--- src/rtl/fibo_inv.sv ---
// rtl/fibo_inv.sv - inverse Fibonacci FSMD: largest n with fib(n) <= f, plus exact-match flag
// Walks the sequence from fib(0) until fib(n+1) exceeds the latched value.
module fibo_inv #(
   parameter int W  = 20,
   parameter int IW = 5
) (
   input  logic          clk,
   input  logic          rst,
   input  logic          start,
   input  logic [W-1:0]  f,
   output logic          ready,
   output logic          done_tick,
   output logic [IW-1:0] i,
   output logic          exact
);

   typedef enum logic [1:0] {IDLE, OP, DONE} state_t;

   state_t        state_q, state_d;
   logic [W:0]    t0_q, t0_d;
   logic [W:0]    t1_q, t1_d;
   logic [IW-1:0] n_q, n_d;
   logic [W-1:0]  fr_q, fr_d;
   logic [IW-1:0] i_q, i_d;
   logic          exact_q, exact_d;
   logic          ready_q, ready_d;
   logic          done_tick_q, done_tick_d;
   logic [W:0]    fr_ext;

   assign fr_ext = {1'b0, fr_q};

   always_comb begin
      state_d     = state_q;
      t0_d        = t0_q;
      t1_d        = t1_q;
      n_d         = n_q;
      fr_d        = fr_q;
      i_d         = i_q;
      exact_d     = exact_q;
      ready_d     = ready_q;
      done_tick_d = 1'b0;
      unique case (state_q)
         IDLE: begin
            if (start) begin
               fr_d    = f;
               t0_d    = '0;
               t1_d    = {{W{1'b0}}, 1'b1};
               n_d     = '0;
               ready_d = 1'b0;
               state_d = OP;
            end
         end
         OP: begin
            if (t1_q > fr_ext) begin
               i_d         = n_q;
               exact_d     = (t0_q == fr_ext);
               done_tick_d = 1'b1;
               state_d     = DONE;
            end else begin
               t0_d = t1_q;
               t1_d = t0_q + t1_q;
               n_d  = n_q + 1'b1;
            end
         end
         DONE: begin
            ready_d = 1'b1;
            state_d = IDLE;
         end
         default: begin
            ready_d = 1'b1;
            state_d = IDLE;
         end
      endcase
   end

   always_ff @(posedge clk or negedge rst) begin
      if (!rst) begin
         state_q     <= IDLE;
         t0_q        <= '0;
         t1_q        <= '0;
         n_q         <= '0;
         fr_q        <= '0;
         i_q         <= '0;
         exact_q     <= 1'b0;
         ready_q     <= 1'b1;
         done_tick_q <= 1'b0;
      end else begin
         state_q     <= state_d;
         t0_q        <= t0_d;
         t1_q        <= t1_d;
         n_q         <= n_d;
         fr_q        <= fr_d;
         i_q         <= i_d;
         exact_q     <= exact_d;
         ready_q     <= ready_d;
         done_tick_q <= done_tick_d;
      end
   end

   assign ready     = ready_q;
   assign done_tick = done_tick_q;
   assign i         = i_q;
   assign exact     = exact_q;

endmodule

--- config.mk ---
export PLATFORM = ihp-sg13g2
export DESIGN_NAME = fibo_inv
export DESIGN_NICKNAME = d
export VERILOG_FILES = /design/src/rtl/fibo_inv.sv
export SDC_FILE = /design/constraint.sdc
export NUM_CORES = 1
export LEC_CHECK = 0
export BUFFER_PORTS_ARGS = -buffer_cell sg13g2_buf_2
export CORE_MARGIN = 20
export CORE_UTILIZATION = 25
export DETAILED_ROUTE_END_ITERATION = 12
export PLACE_DENSITY = 0.48
export SLEW_MARGIN = 20
export SYNTH_ARGS = -nofsm -noshare
export SYNTH_HDL_FRONTEND = slang
export SYNTH_SLANG_ARGS = --single-unit
--- constraint.sdc ---
create_clock -name clk -period 2.8 [get_ports clk]
set_clock_uncertainty 0.15 [all_clocks]
set_input_delay 0.42 -clock clk [delete_from_list [all_inputs] [get_ports clk]]
set_output_delay 0.42 -clock clk [all_outputs]
set_load 0.005 [all_outputs]
--- ihp-sg13g2_excerpts/config.mk ---
# From ihp-sg13g2/config.mk (excerpt)
# The design's config.mk overrides what is set with ?=.
export DONT_USE_CELLS += \
sg13g2_lgcp_1 \
sg13g2_sighold \
sg13g2_slgcp_1 \
sg13g2_dfrbp_2
export IO_PLACER_V ?= Metal2
export IO_PLACER_H ?= Metal3
export CORE_MARGIN ?= 17.5
export PLACE_DENSITY ?= 0.65
export MIN_ROUTING_LAYER    ?= Metal2
export MAX_ROUTING_LAYER    ?= Metal5
--- ihp-sg13g2_excerpts/tech.lef ---
# From ihp-sg13g2/lef/sg13g2_tech.lef (excerpt)
LAYER Metal2
  TYPE ROUTING ;
  DIRECTION VERTICAL ;
  PITCH 0.48 ;
  WIDTH 0.20 ;
END Metal2
LAYER Metal3
  TYPE ROUTING ;
  DIRECTION HORIZONTAL ;
  PITCH 0.42 ;
  WIDTH 0.20 ;
END Metal3
LAYER Metal4
  TYPE ROUTING ;
  DIRECTION VERTICAL ;
  PITCH 0.48 ;
  WIDTH 0.20 ;
END Metal4
LAYER Metal5
  TYPE ROUTING ;
  DIRECTION HORIZONTAL ;
  PITCH 0.42 ;
  WIDTH 0.20 ;
END Metal5
# From ihp-sg13g2/lef/sg13g2_stdcell.lef (excerpt)
SITE CoreSite
  CLASS CORE ;
  SIZE 0.48 BY 3.78 ;
END CoreSite
--- ihp-sg13g2_excerpts/setRC.tcl ---
# From ihp-sg13g2/setRC.tcl (excerpt)
# kohm/um and pF/um, for estimates until the routed wires are extracted.
set_layer_rc -layer Metal2 -resistance 2.53519E-03 -capacitance 1.69121E-04
set_layer_rc -layer Metal3 -resistance 1.54329E-03 -capacitance 1.82832E-04
set_layer_rc -layer Metal4 -resistance 6.31424E-04 -capacitance 1.66454E-04
set_layer_rc -layer Metal5 -resistance 6.84051E-04 -capacitance 8.57431E-05
set_wire_rc -signal -resistance 2.07259E-03 -capacitance 1.73072E-04
set_wire_rc -clock -resistance 2.48603E-03 -capacitance 1.44812E-04
--- ihp-sg13g2_excerpts/cells.lib ---
/* Excerpt of the cell library that the flow read, with its values unchanged. Cells: for some kinds
   of gate, the type with the most instances after synthesis of run 1. It also covers part of the
   worst setup path after layout of run 1. Some of that path's arcs have their delay table, in full.
   Other cells, attributes and tables are omitted. */
/* ihp-sg13g2/lib/sg13g2_stdcell_typ_1p20V_25C.lib */
library (sg13g2_stdcell_typ_1p20V_25C) {
  delay_model : table_lookup;
  capacitive_load_unit (1,pf);
  leakage_power_unit : "1pW";
  time_unit : "1ns";
  voltage_unit : "1V";
  input_threshold_pct_fall : 50;
  input_threshold_pct_rise : 50;
  nom_temperature : 25;
  nom_voltage : 1.2;
  output_threshold_pct_fall : 50;
  output_threshold_pct_rise : 50;
  slew_lower_threshold_pct_fall : 20;
  slew_lower_threshold_pct_rise : 20;
  slew_upper_threshold_pct_fall : 80;
  slew_upper_threshold_pct_rise : 80;
  operating_conditions (sg13g2_stdcell_typ_1p20V_25C) {
    process : 1;
    temperature : 25;
    voltage : 1.2;
  }
  lu_table_template (TIMING_DELAY_7x7ds1) {
    variable_1 : input_net_transition;
    variable_2 : total_output_net_capacitance;
  }
  cell (sg13g2_dfrbpq_1) {
    area : 48.9888;
    cell_leakage_power : 510.516;
    pin (Q) {
      direction : "output";
      function : "IQ";
    }
    pin (CLK) {
      direction : "input";
      capacitance : 0.00276968;
      rise_capacitance : 0.00296935;
      fall_capacitance : 0.00253673;
    }
    pin (D) {
      direction : "input";
      capacitance : 0.00141962;
      rise_capacitance : 0.00140953;
      fall_capacitance : 0.00142972;
    }
    pin (RESET_B) {
      direction : "input";
      capacitance : 0.00508666;
      rise_capacitance : 0.00509659;
      fall_capacitance : 0.00507838;
    }
    ff (IQ,IQN) {
      clear : "RESET_B'";
      clocked_on : "CLK";
      next_state : "D";
    }
  }
  cell (sg13g2_nand2_1) {
    area : 7.2576;
    cell_leakage_power : 81.2456;
    pin (Y) {
      direction : "output";
      function : "!(A*B)";
    }
    pin (A) {
      direction : "input";
      capacitance : 0.00288593;
      rise_capacitance : 0.00292764;
      fall_capacitance : 0.00284422;
    }
    pin (B) {
      direction : "input";
      capacitance : 0.00297812;
      rise_capacitance : 0.00309603;
      fall_capacitance : 0.0028602;
    }
  }
  cell (sg13g2_nor2_1) {
    area : 7.2576;
    cell_leakage_power : 82.9235;
    pin (Y) {
      direction : "output";
      function : "!(A+B)";
    }
    pin (A) {
      direction : "input";
      capacitance : 0.00304068;
      rise_capacitance : 0.00301218;
      fall_capacitance : 0.00306918;
    }
    pin (B) {
      direction : "input";
      capacitance : 0.00291906;
      rise_capacitance : 0.00299277;
      fall_capacitance : 0.00284534;
    }
  }
  cell (sg13g2_nor3_2) {
    area : 16.3296;
    pin (Y) {
      direction : "output";
      function : "!(A+B+C)";
      timing () {
        related_pin : "B";
        timing_sense : negative_unate;
        timing_type : combinational;
        cell_fall (TIMING_DELAY_7x7ds1) {
          index_1 ("0.0186, 0.0966, 0.174, 0.3294, 0.6408, 1.263, 2.5074");
          index_2 ("0.001, 0.0468, 0.078, 0.1296, 0.216, 0.36, 0.6");
          values ( \
            "0.0259962, 0.0790378, 0.113762, 0.17102, 0.266748, 0.426286, 0.691721", \
            "0.0530125, 0.125909, 0.163097, 0.221231, 0.31699, 0.476251, 0.741871", \
            "0.0680966, 0.161696, 0.204908, 0.267986, 0.366034, 0.525532, 0.790942", \
            "0.0881933, 0.215769, 0.270692, 0.346734, 0.456017, 0.622074, 0.888127", \
            "0.114491, 0.29494, 0.369911, 0.469664, 0.605966, 0.797728, 1.08146", \
            "0.145572, 0.404709, 0.511301, 0.648765, 0.833928, 1.07817, 1.41653", \
            "0.178473, 0.542892, 0.699736, 0.90064, 1.15677, 1.49532, 1.93762" \
          );
        }
      }
    }
    pin (A) {
      direction : "input";
      capacitance : 0.00575969;
      rise_capacitance : 0.00569391;
      fall_capacitance : 0.00582547;
    }
    pin (B) {
      direction : "input";
      capacitance : 0.0057518;
      rise_capacitance : 0.00575015;
      fall_capacitance : 0.00575344;
    }
    pin (C) {
      direction : "input";
      capacitance : 0.00557185;
      rise_capacitance : 0.00574315;
      fall_capacitance : 0.00540054;
    }
  }
  cell (sg13g2_o21ai_1) {
    area : 9.072;
    cell_leakage_power : 126.64;
    pin (Y) {
      direction : "output";
      function : "!((A1+A2)*B1)";
      timing () {
        related_pin : "A2";
        timing_sense : negative_unate;
        timing_type : combinational;
        cell_fall (TIMING_DELAY_7x7ds1) {
          index_1 ("0.0186, 0.0966, 0.174, 0.3294, 0.6408, 1.263, 2.5074");
          index_2 ("0.001, 0.0234, 0.039, 0.0648, 0.108, 0.18, 0.3");
          values ( \
            "0.0393224, 0.133673, 0.19786, 0.304057, 0.481726, 0.777599, 1.27088", \
            "0.0625656, 0.168741, 0.233757, 0.340186, 0.518086, 0.81456, 1.30742", \
            "0.0752713, 0.197652, 0.26575, 0.373535, 0.551716, 0.848064, 1.34173", \
            "0.0903018, 0.244209, 0.320506, 0.435625, 0.617644, 0.914489, 1.40805", \
            "0.105905, 0.314431, 0.408094, 0.540585, 0.739224, 1.04678, 1.54334", \
            "0.119384, 0.412472, 0.536391, 0.703169, 0.938571, 1.28172, 1.80436", \
            "0.127418, 0.532428, 0.707497, 0.935265, 1.23622, 1.65535, 2.25106" \
          );
        }
      }
    }
    pin (A1) {
      direction : "input";
      capacitance : 0.00337155;
      rise_capacitance : 0.00346418;
      fall_capacitance : 0.00327892;
    }
    pin (A2) {
      direction : "input";
      capacitance : 0.0033406;
      rise_capacitance : 0.00352754;
      fall_capacitance : 0.00315366;
    }
    pin (B1) {
      direction : "input";
      capacitance : 0.00320963;
      rise_capacitance : 0.00329962;
      fall_capacitance : 0.00311964;
    }
  }
  cell (sg13g2_xnor2_1) {
    area : 14.5152;
    pin (Y) {
      direction : "output";
      function : "!(A^B)";
      timing () {
        related_pin : "B";
        timing_sense : non_unate;
        timing_type : combinational;
        cell_fall (TIMING_DELAY_7x7ds1) {
          index_1 ("0.0186, 0.0966, 0.174, 0.3294, 0.6408, 1.263, 2.5074");
          index_2 ("0.001, 0.0234, 0.039, 0.0648, 0.108, 0.18, 0.3");
          values ( \
            "0.0417193, 0.137047, 0.201079, 0.306714, 0.483506, 0.778165, 1.26886", \
            "0.0675306, 0.173567, 0.238452, 0.344595, 0.521668, 0.816716, 1.30723", \
            "0.0833229, 0.204682, 0.272579, 0.380088, 0.557519, 0.852631, 1.3439", \
            "0.103702, 0.256029, 0.332223, 0.44697, 0.62826, 0.924057, 1.41522", \
            "0.127592, 0.335639, 0.429565, 0.561897, 0.759877, 1.06631, 1.56026", \
            "0.154377, 0.452272, 0.576103, 0.743953, 0.978479, 1.3217, 1.84264", \
            "0.190643, 0.607598, 0.784516, 1.01205, 1.31491, 1.73413, 2.3301" \
          );
        }
      }
    }
    pin (A) {
      direction : "input";
      capacitance : 0.00562179;
      rise_capacitance : 0.00565498;
      fall_capacitance : 0.0055886;
    }
    pin (B) {
      direction : "input";
      capacitance : 0.00508831;
      rise_capacitance : 0.00510961;
      fall_capacitance : 0.00506701;
    }
  }
}
### Yosys cells after proc, flatten, opt, wreduce, memory -nomap -nowiden

Cells that the tools add are included.

* bitwise gates (word level): 1
* equality and inequality tests: 5
* $add $sub $neg: 2
* order comparisons: 1
* reductions and logical operators: 7
* muxes and demuxes: 16

Operator list (count)
* 21-bit two-way mux: 4
* 21-bit case mux with 2 select lines: 2
* 21-bit adder: 1
* 21-bit by 20-bit == test with 1-bit output: 1
* 21-bit by 20-bit > comparator with 1-bit output: 1
* 5-bit two-way mux: 2
* 5-bit case mux with 2 select lines: 1
* 2-bit AND reduction: 4
* 2-bit != test (second input constant): 3
* 5-bit by 1-bit adder with 5-bit output (second input constant): 1
* 2-bit two-way mux: 2
* 2-bit case mux with 2 select lines: 1
* 1-bit two-way mux: 3
* 3-bit AND reduction: 1
* 2-bit by 1-bit == test with 1-bit output (second input constant): 1
* 2-bit logical NOT: 1
* 1-bit case mux with 2 select lines: 1
* 2-bit nonzero test: 1
* 1-bit NOT: 1

* input port bits: 23
* logic and storage cells: 41
* bits in registers: 77
* output and inout port bits: 8

### Longest topological paths before layout

Gate-level depths: netlist of run 1.

* word-level depth: 3
* mapped depth: 15
* depth with buffers taken out: 13

### Worst setup path before layout of run 1

Ideal clock, no wire load.

* path type: register -> register
* from: register t1_q[4]
* to: register t1_q[19]
* arrival time: 1.843 ns
* cell stages (with the launch flop): 14
* path buffers: 1
* setup time: 0.119 ns
* data required time: 2.531 ns
* path slack: 0.688 ns
* clock period less this slack: 2.112 ns
* cell sequence: dfrbpq_1 buf_16 nor2_2 o21ai_1 a221oi_1 nor3_1 a221oi_1 a221oi_1 nor4_2 nor4_1 nor4_2 xnor2_1 a21o_2 a21o_1

* longest elaborated chain between the ends: 3
* elaborated cells on any way between the ends: 6
* those cells by class: 1 x add/sub; 1 x order compare; 1 x eq/ne; 2 x mux; 1 x reduce/logical

Ends and longest elaborated chain
* start, declared: line 21 `logic [W:0] t1_q, t1_d;`
* start signal, assigned: line 90 `t1_q <= t1_d;`
* 21-bit adder / 21-bit by 20-bit > comparator with 1-bit output (equally long branches): line 61, 54
* 21-bit two-way mux / 2-bit != test (equally long branches)
* 21-bit case mux with 2 select lines / 3-bit AND reduction (equally long branches)

Several ways; a longest one is shown, not always the timed one. The select of a mux whose other input is x is not followed.
A chain may end at the register's enable or synchronous reset.

### Worst setup path in the final report of run 1

Same ends and word-level chain as after synthesis.

### The excerpt's cells in the synthesized netlist of run 1

Instances and area
* dfrbpq_1: count 77, area 3772.1 um^2
* o21ai_1: count 70, area 635.0 um^2
* nand2_1: count 52, area 377.4 um^2
* nor2_1: count 35, area 254.0 um^2
* xnor2_1: count 22, area 319.3 um^2
* nor3_2: count 4, area 65.3 um^2
* other types (30): count 304, area 3425.3 um^2
* total: count 564, area 8848.5 um^2

### Slew, load and delay along the final worst setup path of run 1

Extracted parasitics: loads include the wires, and delays are computed at the effective capacitance, not at the whole load.

* path type: register -> register
* clock arrival at the launching flip-flop: 0.2976 ns

Arc by arc
* dfrbpq_1: pins CLK to Q, transitions rise to fall, input wire delay 0.0000 ns, input transition 0.0268 ns, fanout 8, load capacitance 0.0467 pF, cell delay 0.2642 ns, output arrival 0.5618 ns
* nor2_2: pins A to Y, transitions fall to rise, input wire delay 0.0013 ns, input transition 0.1480 ns, fanout 2, load capacitance 0.0102 pF, cell delay 0.1041 ns, output arrival 0.6672 ns
* o21ai_1: pins A2 to Y, transitions rise to fall, input wire delay 0.0002 ns, input transition 0.0717 ns, fanout 2, load capacitance 0.0104 pF, cell delay 0.0982 ns, output arrival 0.7655 ns
* a221oi_1: pins B2 to Y, transitions fall to rise, input wire delay 0.0002 ns, input transition 0.0791 ns, fanout 3, load capacitance 0.0156 pF, cell delay 0.2604 ns, output arrival 1.0260 ns
* nor3_2: pins B to Y, transitions rise to fall, input wire delay 0.0002 ns, input transition 0.2525 ns, fanout 3, load capacitance 0.0128 pF, cell delay 0.1067 ns, output arrival 1.1330 ns
* a221oi_1: pins A2 to Y, transitions fall to rise, input wire delay 0.0001 ns, input transition 0.0711 ns, fanout 1, load capacitance 0.0044 pF, cell delay 0.1692 ns, output arrival 1.3023 ns
* buf_2: pins A to X, transitions rise to rise, input wire delay 0.0000 ns, input transition 0.1240 ns, fanout 3, load capacitance 0.0203 pF, cell delay 0.1321 ns, output arrival 1.4345 ns
* a221oi_1: pins A2 to Y, transitions rise to fall, input wire delay 0.0006 ns, input transition 0.0542 ns, fanout 2, load capacitance 0.0113 pF, cell delay 0.1172 ns, output arrival 1.5523 ns
* nor4_2: pins B to Y, transitions fall to rise, input wire delay 0.0001 ns, input transition 0.1394 ns, fanout 3, load capacitance 0.0182 pF, cell delay 0.2456 ns, output arrival 1.7981 ns
* nor4_1: pins C to Y, transitions rise to fall, input wire delay 0.0005 ns, input transition 0.2113 ns, fanout 1, load capacitance 0.0082 pF, cell delay 0.1124 ns, output arrival 1.9109 ns
* nor4_2: pins A to Y, transitions fall to rise, input wire delay 0.0001 ns, input transition 0.0731 ns, fanout 2, load capacitance 0.0188 pF, cell delay 0.2360 ns, output arrival 2.1471 ns
* xnor2_1: pins B to Y, transitions rise to fall, input wire delay 0.0005 ns, input transition 0.2123 ns, fanout 2, load capacitance 0.0087 pF, cell delay 0.1325 ns, output arrival 2.2800 ns
* a21o_2: pins A2 to X, transitions fall to fall, input wire delay 0.0000 ns, input transition 0.0799 ns, fanout 1, load capacitance 0.0047 pF, cell delay 0.1572 ns, output arrival 2.4372 ns
* a21o_1: pins A2 to X, transitions fall to fall, input wire delay 0.0000 ns, input transition 0.0333 ns, fanout 1, load capacitance 0.0029 pF, cell delay 0.1120 ns, output arrival 2.5493 ns

* arrival time: 2.5493 ns
* data required time: 2.8342 ns
* path slack: 0.2849 ns

==> results of run 1 <==
-- area by class of cell --
class | count | area [um^2] | area share
clock buffers | 17 | 749 | 0.0779
clock inverters | 3 | 16.3 | 0.00170
inverters | 36 | 212 | 0.0221
multi-input cells | 406 | 4220 | 0.439
flip-flops and latches | 77 | 3770 | 0.392
repair buffers | 76 | 651 | 0.0677
-- power by group through the flow --
stage	registers [mW]	logic, mW	clock network, mW
CTS	2.39	1.85	1.24
floorplan	2.24	1.54	0
global route	2.44	2.07	1.29
global placement	2.40	1.83	0
detailed placement	2.40	1.83	0
finish	2.39	1.84	1.22
-- worst paths after layout --
path	cells past startpoint	endpoint	slack [ns]	start
max	13	t1_q[19]	0.28	t1_q[4]
min	3	fr_q[7]	0.14	f[7]
max reg2reg	13	t1_q[19]	0.28	t1_q[4]
min reg2reg	2	i[0]	0.14	i[0]
max in group asynchronous	3	t1_q[16]	1.72	rst
min in group asynchronous	1	ready	0.23	rst
-- repair_timing --
action,in CTS,in global routing
resized for setup,0,0
setup endpoints to repair,0,1
setup buffers,0,1
-- flip-flops by register name, indices dropped and copies added, names as in the netlist --
register,count
t0_q,21
t1_q,21
fr_q,20
i,5
n_q,5
state_q,2
done_tick,1
exact,1
ready,1
-- cells in the mapped netlist --
| cell | instances | area share |
|---|---|---|
| nand2_1 | 52 | 0.043 |
| buf_16 | 2 | 0.010 |
| nor3_2 | 4 | 0.0074 |
| o21ai_1 | 70 | 0.072 |
| buf_8 | 9 | 0.024 |
| or2_2 | 2 | 0.0025 |
| inv_1 | 33 | 0.020 |
| a21oi_2 | 1 | 0.0016 |
| nor2b_1 | 4 | 0.0041 |
| nor2_2 | 2 | 0.0025 |
| and2_1 | 9 | 0.0092 |
| mux2_1 | 18 | 0.037 |
| xor2_1 | 28 | 0.046 |
| or3_2 | 1 | 0.0016 |
| dfrbpq_1 | 77 | 0.43 |
| inv_2 | 2 | 0.0016 |
| nand3_1 | 26 | 0.027 |
| nor4_1 | 9 | 0.011 |
| a21o_2 | 1 | 0.0016 |
| nor2_1 | 35 | 0.029 |
| or4_1 | 2 | 0.0033 |
| a21oi_1 | 34 | 0.035 |
| nand3b_1 | 6 | 0.0086 |
| buf_1 | 21 | 0.017 |
| xnor2_1 | 22 | 0.036 |
| nand4_1 | 6 | 0.0074 |
| a221oi_1 | 7 | 0.011 |
| inv_8 | 1 | 0.0021 |
| or3_1 | 6 | 0.0086 |
| a21o_1 | 13 | 0.019 |
| buf_4 | 13 | 0.021 |
| nand2b_1 | 14 | 0.014 |
| or2_1 | 6 | 0.0062 |
| nor3_1 | 18 | 0.018 |
| nor4_2 | 2 | 0.0049 |
| a22oi_1 | 8 | 0.0098 |
-- logic make-up after synthesis --
| group | Yosys count | share of synthesized area |
|---|---|---|
| xor gates and xnor gates | 50 | 0.0820 |
| AOI/OAI and AO/OA | 134 | 0.150 |
| DFF | 77 | 0.426 |
| buffers and inverters | 81 | 0.0968 |
| and+or+nand+nor | 204 | 0.208 |
| muxes | 18 | 0.0369 |
-- layer usage --
| layer | global-route usage | vias up | wire length [um] |
|---|---|---|---|
| Metal5 | 0 | - | 0 |
| Metal4 | 0.000509 | 0 | 253 |
| Metal3 | 0.0762 | 51 | 7770 |
| Metal2 | 0.116 | 1786 | 9780 |
| Metal1 | - | 2076 | - |
-- critical path, stage by stage, from the launching register on --
cell,delay (ns)
dfrbpq_1,0.26
nor2_2,0.10
o21ai_1,0.10
a221oi_1,0.26
nor3_2,0.11
a221oi_1,0.17
buf_2,0.13
a221oi_1,0.12
nor4_2,0.25
nor4_1,0.11
nor4_2,0.24
xnor2_1,0.13
a21o_2,0.16
a21o_1,0.11
-- per-stage QoR --
| step | instance area (um^2) | utilization | std cells | total power, mW | setup slack [ns] |
|---|---|---|---|---|---|
| 2_1_floorplan | 8850 | - | 564 | 3.77 | 0.688 |
| 3_3_place_gp | 8850 | 0.255 | 594 | 4.22 | 0.317 |
| 3_5_place_dp | 8850 | 0.255 | 594 | 4.24 | 0.231 |
| 4_1_cts | 9610 | 0.277 | 614 | 5.48 | 0.202 |
| 5_1_grt | 9620 | 0.277 | 615 | 5.81 | 0.0597 |
| 6_report | 9620 | 0.277 | 615 | 5.45 | 0.285 |
-- layout by cell type, fill, tap and decap left out, types with 4 or more instances in the layout --
cell / instances
dfrbpq_1: 77
o21ai_1: 70
nand2_1: 52
buf_1: 40
inv_1: 36
nor2_1: 35
a21oi_1: 34
buf_2: 33
xor2_1: 28
nand3_1: 26
xnor2_1: 22
nor3_1: 18
mux2_1: 18
buf_16: 16
nand2b_1: 14
a21o_1: 13
nor4_1: 9
and2_1: 9
a22oi_1: 8
a221oi_1: 7
nand3b_1: 6
nand4_1: 6
or2_1: 6
or3_1: 6
nor2b_1: 4
nor3_2: 4
==> flow_summary_export.csv, run 1 <==
group,metric,value,unit
run_status,status,"finished with violations",
run_status,failed_checks,"max-fanout violations",
synth,synthCells,564,
synth,yosysUniqueCellTypes,36,
cts,cts_hold_buf,0,
synth,yosysSeqAreaShare,0.426,
drt,routed_via_density,6.36,
sta,worst_pin_slew,0.432,ns
grt,grt_usage,0.0472,
floorplan,coreArea,34800,um^2
floorplan,fp.dieArea,52000,um^2
sta,max-slew-margin-rel,0.828,
sta,setup-violations-final,0,
cts,cts_buffers,17,
critical_path,critPathMaxFanout,8,
synth,ys_ff_latch,77,
sta,finalCritPeriodShare,0.898,
floorplan,start_util,0.255,
cts,cts_tree,"built",
synth,syn-num-nets,587,
power_and_ir_drop,power_frac_clock,0.225,
cts,cts-root-buf,"buf_8",
critical_path,worstPathRequired,2.83,ns
grt,grt_max_degree,17,
grt,grt_pass1_vias,4087,
finish,syn2layout_area_growth,8.73,%
floorplan,chipWidth,228,um
power_and_ir_drop,swShare,0.317,
power_and_ir_drop,internal_power,3.72,mW
grt,antenna_found_initial,0,
drt,wl_per_cell,28.9,um
cts,htree_levels,4,
power_and_ir_drop,power_frac_seq,0.439,
sta,fin_crit,2.52,ns
placed_design,dp_hpwl,14000,um
cts,clock_latency,0.30,ns
floorplan,rows,49,
drt,routed_wirelength,17800,um
finish,fin_nets,637,
sta,slew_viol_final,0,
critical_path,crit_type,"reg2reg",
cts,cts.clk_slew.worst_paths,0.03,ns
sta,whs,0.135,ns
critical_path,setup.worst_path.end_class,"register",
drt,antenna_left,0,
sta,tns,0,ns
floorplan,num_io_pins,31,
critical_path,worstPathArrival,2.55,ns
floorplan,nWellTaps,0,
sta,max_freq,0.398,GHz
synth,ys_warn_count,1,
drt,via_count,3913,
finish,drive_above_1_share,0.112,
synth,avgSynthCellArea,15.7,um^2
power_and_ir_drop,power_leakage,1620,nW
critical_path,cp-start-kind,"register",
power_and_ir_drop,power_frac_comb,0.337,
synth,netlist_area,8850,um^2
power_and_ir_drop,power.density,566,nW/um^2
sta,hold_viol_final,0,
hold_path,hold_path_class,"in2reg",
floorplan,die_h,228,um
sta,drv_fanout,1,
cts,cts.sinks,77,
run,maxCapViolCount,0,
power_and_ir_drop,ir_drop,20600,uV
power_and_ir_drop,switching_power,1.73,mW
drt,first_pass_iters,4,
cts,clk_path_buf_depth,2,
placed_design,gp_routability_congestion,0.467,
grt,grt-ovfl-total,0,
sta,rsz0062_at_grt,"false",
placed_design,portBuffers,30,
finish,n_antenna_cell,0,
finish,fillers,2366,
drt,drt-initial-drc-count,188,
drt,drc,0,
grt,grt_pass1_wl,27700,um
No activity file was read; power rests on OpenSTA's default activity.
==> inputs of run 2 (changes only) <==
- CORE_UTILIZATION: 25 -> 35
- PLACE_DENSITY: 0.48 -> 0.6
==> run 2 against run 1 <==
The run still ends with max-fanout violations unresolved. Worst hold slack worse by 0.0019 ns. Combinational power down 5%. Register-to-register slack worse by 0.04 ns. Non-clock buffer count down 2. Largest power group unchanged. Routed wire length down 7.0%. Critical path type unchanged. Clock-buffer cell count unchanged. Maximum frequency down 1.7%.
==> flow_summary_export.csv, run 2 (same netlist as run 1, synthesis figures left out) <==
group,metric,value,unit
critical_path,regToRegEndpoint,"t1_q[19]",
sta,worst_pin_slew,0.387,ns
power_and_ir_drop,finalPower,5.37,mW
drt,routed_via_density,6.62,
drt,routed_wirelength,16500,um
floorplan,nWellTaps,0,
floorplan,die_h,199,um
finish,n_antenna_cell,0,
power_and_ir_drop,switching_power,1.70,mW
cts,cts_buffers,17,
critical_path,worstPathRequired,2.83,ns
drt,drt-initial-drc-count,181,
placed_design,portBuffers,30,
critical_path,r2r_cells,12,
hold_path,min_to,"fr_q[8]",
cts,cts.sinks,77,
floorplan,rows,41,
drt,drc,0,
sta,hold_viol_final,0,
floorplan,num_io_pins,31,
run_status,status,"finished with violations",
floorplan,chipWidth,199,um
placed_design,gp_routability_congestion,0.482,
floorplan,fp.dieArea,39600,um^2
sta,finalCritPeriodShare,0.914,
sta,slew_viol_final,0,
critical_path,crit_type,"reg2reg",
critical_path,rr_startpoint,"t0_q[8]",
critical_path,cp-start-kind,"register",
critical_path,worstPathCellList,"a22oi_1, nand3_1, nor3_1, nor3_2, a221oi_1, a221oi_1, nor4_2, nor4_1, nor4_2, xnor2_1, a21o_2, a21o_1",
sta,rsz0062_at_grt,"false",
drt,wl_metal3,7470,um
power_and_ir_drop,power_frac_clock,0.228,
power_and_ir_drop,ir_drop,12100,uV
drt,antenna_left,0,
critical_path,slowest_delay,0.34,ns
cts,htree_levels,4,
power_and_ir_drop,power_frac_seq,0.446,
cts,cts.clk_slew.worst_paths,0.03,ns
cts,cts_tree,"built",
grt,grt_max_degree,17,
grt,grt_usage,0.0573,
hold_path,hold_path_class,"in2reg",
floorplan,start_util,0.360,
placed_design,dp_hpwl,13000,um
drt,via_count,4056,
critical_path,worstPathArrival,2.59,ns
critical_path,r2r_slack,0.24,ns
drt,first_pass_iters,4,
grt,grt_pass1_vias,4142,
cts,cts_resized,0,
finish,fillers,1548,
grt,grt-ovfl-total,0,
sta,setup-violations-final,0,
finish,final_cell_mix,"dfrbpq_1 (77), o21ai_1 (70), nand2_1 (52)",
power_and_ir_drop,swShare,0.317,
cts,clock_latency,0.30,ns
finish,drive_above_1_share,0.104,
grt,grt_pass1_wl,26100,um
sta,max_freq,0.391,GHz
power_and_ir_drop,power_frac_comb,0.326,
run,maxCapViolCount,0,
floorplan,coreArea,24500,um^2
sta,fin_crit,2.56,ns
cts,clk_path_buf_depth,2,
critical_path,setup.worst_path.end_class,"register",
finish,fin_nets,635,
cts,cts-root-buf,"buf_8",
drt,wl_metal4,735,um
drt,wl_per_cell,27.0,um
power_and_ir_drop,power_leakage,984,nW
critical_path,cpMaxStageDelayCell,"a221oi_1",
run_status,failed_checks,"max-fanout violations",
grt,antenna_found_initial,0,
cts,postCtsSetupBuffers,0,
finish,mostFrequentLayoutCell,"dfrbpq_1",
cts,cts_hold_buf,0,
finish,largestRegisters,"t0_q: 21 flops, t1_q: 21 flops, fr_q: 20 flops",
power_and_ir_drop,power.density,561,nW/um^2
hold_path,min_path_cells,3,
sta,drv_fanout,1,
critical_path,critPathMaxFanout,7,
sta,tns,0,ns
power_and_ir_drop,internal_power,3.67,mW
finish,syn2layout_area_growth,8.08,%
sta,max-slew-margin-rel,0.846,
drt,drt-metal2-wl,8330,um
hold_path,min_from,"f[8]",
## run 2: metrics by stage
stage	instances	hold slack, ns	util	area [um^2]	worst slack [ns]
2_1_floorplan	564	0.120	-	8850	0.688
3_3_place_gp	593	0.130	0.358	8800	0.312
3_5_place_dp	593	0.134	0.358	8800	0.279
4_1_cts	613	0.104	0.390	9560	0.262
5_1_grt	613	0.102	0.390	9560	0.0631
6_report	613	0.133	0.390	9560	0.242
## run 2: cell type report
class / count / area (um^2) / share of cell area
Inverter: 36 / 212 / 0.0222
Sequential cell: 77 / 3770 / 0.394
Timing Repair Buffer: 74 / 593 / 0.0620
Clock buffer: 17 / 749 / 0.0784
Clock inverter: 3 / 16.3 / 0.00171
Multi-Input combinational cell: 406 / 4220 / 0.441
## run 2: how the worst max path moves through the flow
stage            start  slack, ns  endpoint
2_1_floorplan  t1_q[4]       0.69  t1_q[19]
3_3_place_gp   t1_q[5]       0.31  t1_q[19]
3_5_place_dp   t1_q[5]       0.28  t1_q[19]
4_1_cts        t0_q[9]       0.26  t1_q[19]
5_1_grt        t0_q[4]       0.06  t1_q[19]
6_report       t0_q[8]       0.24  t1_q[19]
## run 2: critical path: cells and delay by family, from the launching register on
family / cells / cell delay [ns]
flip-flops: 1 / 0.24
AO/OA/AOI/OAI: 5 / 0.96
XOR/XNOR: 1 / 0.12
AND/OR/NAND/NOR: 6 / 0.97
## run 2: power by group through the flow
stage | Combinational (mW) | Sequential (mW) | Clock [mW]
after detailed placement | 1.74 | 2.41 | 0
after global placement | 1.72 | 2.40 | 0
after global routing | 1.95 | 2.45 | 1.29
final | 1.75 | 2.40 | 1.22
after floorplan | 1.54 | 2.24 | 0
after CTS | 1.75 | 2.40 | 1.24
## run 2: metal layers
layer / vias up / global-route usage / part of all wire
Metal1: 2075 / - / -
Metal2: 1858 / 0.137 / 0.50
Metal4: 2 / 0.00192 / 0.044
Metal3: 121 / 0.0948 / 0.45
Metal5: - / 0 / 0.00048
==> inputs of run 3 (changes only) <==
==> constraint.sdc (replaced) <==
create_clock -name clk -period 2.8 [get_ports clk]
set_clock_uncertainty 0.15 [all_clocks]
set_input_delay 0.14 -clock clk [delete_from_list [all_inputs] [get_ports clk]]
set_output_delay 0.14 -clock clk [all_outputs]
set_load 0.005 [all_outputs]
==> run 3 against run 2 <==
The flow still finishes with violations (max-fanout violations). Highest routed layer is now Metal4. Utilization rose by 1.4 points. Design area grew 3.5%. Worst hold slack improved by 0.0090 ns. Largest power group unchanged. Critical endpoint unchanged. Largest cell class unchanged. Sequential cell count unchanged. Maximum frequency rose by 0.48%. Critical path depth unchanged. Sequential power about the same. Non-clock buffer count grew 19.
==> flow_summary_export.csv, run 3 (same netlist as run 1, synthesis figures left out) <==
group,metric,value,unit
critical_path,setup.worst_path.end_class,"register",
finish,drive_above_1_share,0.103,
sta,rsz0062_at_grt,"false",
floorplan,nWellTaps,0,
cts,cts_buffers,17,
finish,final_cell_mix,"dfrbpq_1 (77), o21ai_1 (70), nand2_1 (52)",
critical_path,crit_type,"reg2reg",
sta,drv_fanout,1,
sta,worst_pin_slew,0.394,ns
floorplan,num_io_pins,31,
grt,grt_usage,0.0580,
placed_design,dp.cells,590,
sta,fin_crit,2.55,ns
floorplan,chipWidth,199,um
finish,fin_cells,632,
power_and_ir_drop,power_leakage,975,nW
sta,setup-violations-final,0,
critical_path,worstPathArrival,2.57,ns
sta,hold_viol_final,0,
floorplan,start_util,0.360,
cts,clock_latency,0.30,ns
floorplan,fp.dieArea,39600,um^2
critical_path,cp_top_family,"compound AO/OA/AOI/OAI gates",
power_and_ir_drop,power.density,542,nW/um^2
placed_design,gp_routability_congestion,0.500,
cts,cts_tree,"built",
grt,grt.metal2_usage,0.138,
drt,wl_per_cell,26.0,um
critical_path,r2r_slack,0.25,ns
sta,finalCritPeriodShare,0.909,
sta,slew_viol_final,0,
placed_design,place_area,8780,um^2
finish,fin_nets,654,
drt,routed_wirelength,16400,um
power_and_ir_drop,ir_drop,5970,uV
grt,grt_pass1_vias,4231,
run,maxCapViolCount,0,
sta,tns,0,ns
placed_design,portBuffers,30,
critical_path,worstPathRequired,2.83,ns
grt,grt_util_metal3,0.0966,
hold_path,min_to,"ready",
drt,via_count,4080,
critical_path,r2r_cells,12,
critical_path,rr_startpoint,"t1_q[5]",
critical_path,path_common_cell,"a221oi_1",
floorplan,rows,41,
sta,fin_ws,0.254,ns
finish,final_area,9900,um^2
sta,whs,0.142,ns
finish,syn2layout_area_growth,11.9,%
sta,max_freq,0.393,GHz
cts,htree_levels,4,
grt,antenna_found_initial,0,
floorplan,die_h,199,um
placed_design,place_ws,0.274,ns
cts,cts.sinks,77,
drt,antenna_left,0,
cts,clk_path_buf_depth,2,
cts,cts.clk_slew.worst_paths,0.03,ns
finish,n_antenna_cell,0,
drt,drt-initial-drc-count,163,
critical_path,worst-path-buf-inv,0,
critical_path,critPathMaxFanout,7,
finish,largestRegisters,"t0_q: 21 flops, t1_q: 21 flops, fr_q: 20 flops",
drt,first_pass_iters,4,
hold_path,hold_path_class,"reg2reg",
drt,routed_via_density,6.46,
grt,grt_pass1_wl,26600,um
grt,grt_use_metal4,0.00181,
critical_path,slowest_delay,0.29,ns
finish,mostFrequentLayoutCell,"dfrbpq_1",
critical_path,regToRegEndpoint,"t1_q[19]",
grt,busiest_layer,"Metal2",
sta,max-slew-margin-rel,0.843,
critical_path,cp-start-kind,"register",
run_status,status,"finished with violations",
grt,grt-ovfl-total,0,
critical_path,worstPathCellList,"nor3_2, nor3_2, a221oi_1, nor3_1, a221oi_1, a221oi_1, nor4_2, nor4_1, nor4_2, xnor2_1, a21o_2, a21o_1",
floorplan,coreArea,24500,um^2
critical_path,cpMaxStageDelayCell,"a221oi_1",
run_status,failed_checks,"max-fanout violations",
hold_path,min_from,"ready",
hold_path,min_path_cells,2,
cts,cts-root-buf,"buf_8",
placed_design,dp_hpwl,12900,um
drt,drc,0,
grt,grt_max_degree,17,
run 3: cell types whose count changed in the layout (fill, tap and decap cells not counted), sizes merged:
cell / delta
dlygate4sd3: +22
buf: -3
run 3: what timing repair did:
| item | CTS | global route |
|---|---|---|
| endpoints found under the hold margin | 24 | 0 |
| gates resized for setup | 0 | 0 |
| hold buffers | 22 | 0 |
| setup buffers | 0 | 0 |
| endpoints found under the setup margin | 0 | 0 |
run 3: worst max path at each step:
stage          startpoint  endpoint  slack, ns  cells past startpoint
2_1_floorplan     t1_q[4]  t1_q[19]       0.69                     13
3_3_place_gp      t1_q[5]  t1_q[19]       0.31                     12
3_5_place_dp      t1_q[5]  t1_q[19]       0.27                     12
4_1_cts           t1_q[5]  t1_q[19]       0.26                     12
5_1_grt           t1_q[4]  t1_q[19]       0.03                     12
6_report          t1_q[5]  t1_q[19]       0.25                     12
run 3: cell type report:
type | instances | area, um^2
clock buffer | 17 | 749
clock inverter | 3 | 16.3
fill | 1527 | 14600
inverter | 36 | 212
multi-input combinational | 406 | 4220
sequential | 77 | 3770
timing repair buffer | 93 | 933
run 3: layer usage:
layer | vias to the layer above | wire [um]
Metal1 | 2116 | -
Metal3 | 99 | 7490
Metal4 | 0 | 691
Metal2 | 1865 | 8220
Metal5 | - | 0
run 3: report_power, final:
| part | switching, mW | internal (mW) |
|---|---|---|
| Combinational | 1.00 | 0.752 |
| Clock | 0.358 | 0.857 |
| Sequential | 0.331 | 2.07 |
run 3: tightest hold or removal path: cells and delay by family, from the launching register on:
kind,cells,cell delay (ns)
buffers and inverters,1,0.04
DFF,1,0.16
AOI/OAI and AO/OA,1,0.05
run 3: per-stage QoR:
stage          power [mW]   util
3_5_place_dp         4.14  0.358
6_report             5.37  0.403
2_1_floorplan        3.77      -
4_1_cts              5.39  0.403
5_1_grt              5.70  0.403
3_3_place_gp         4.12  0.358
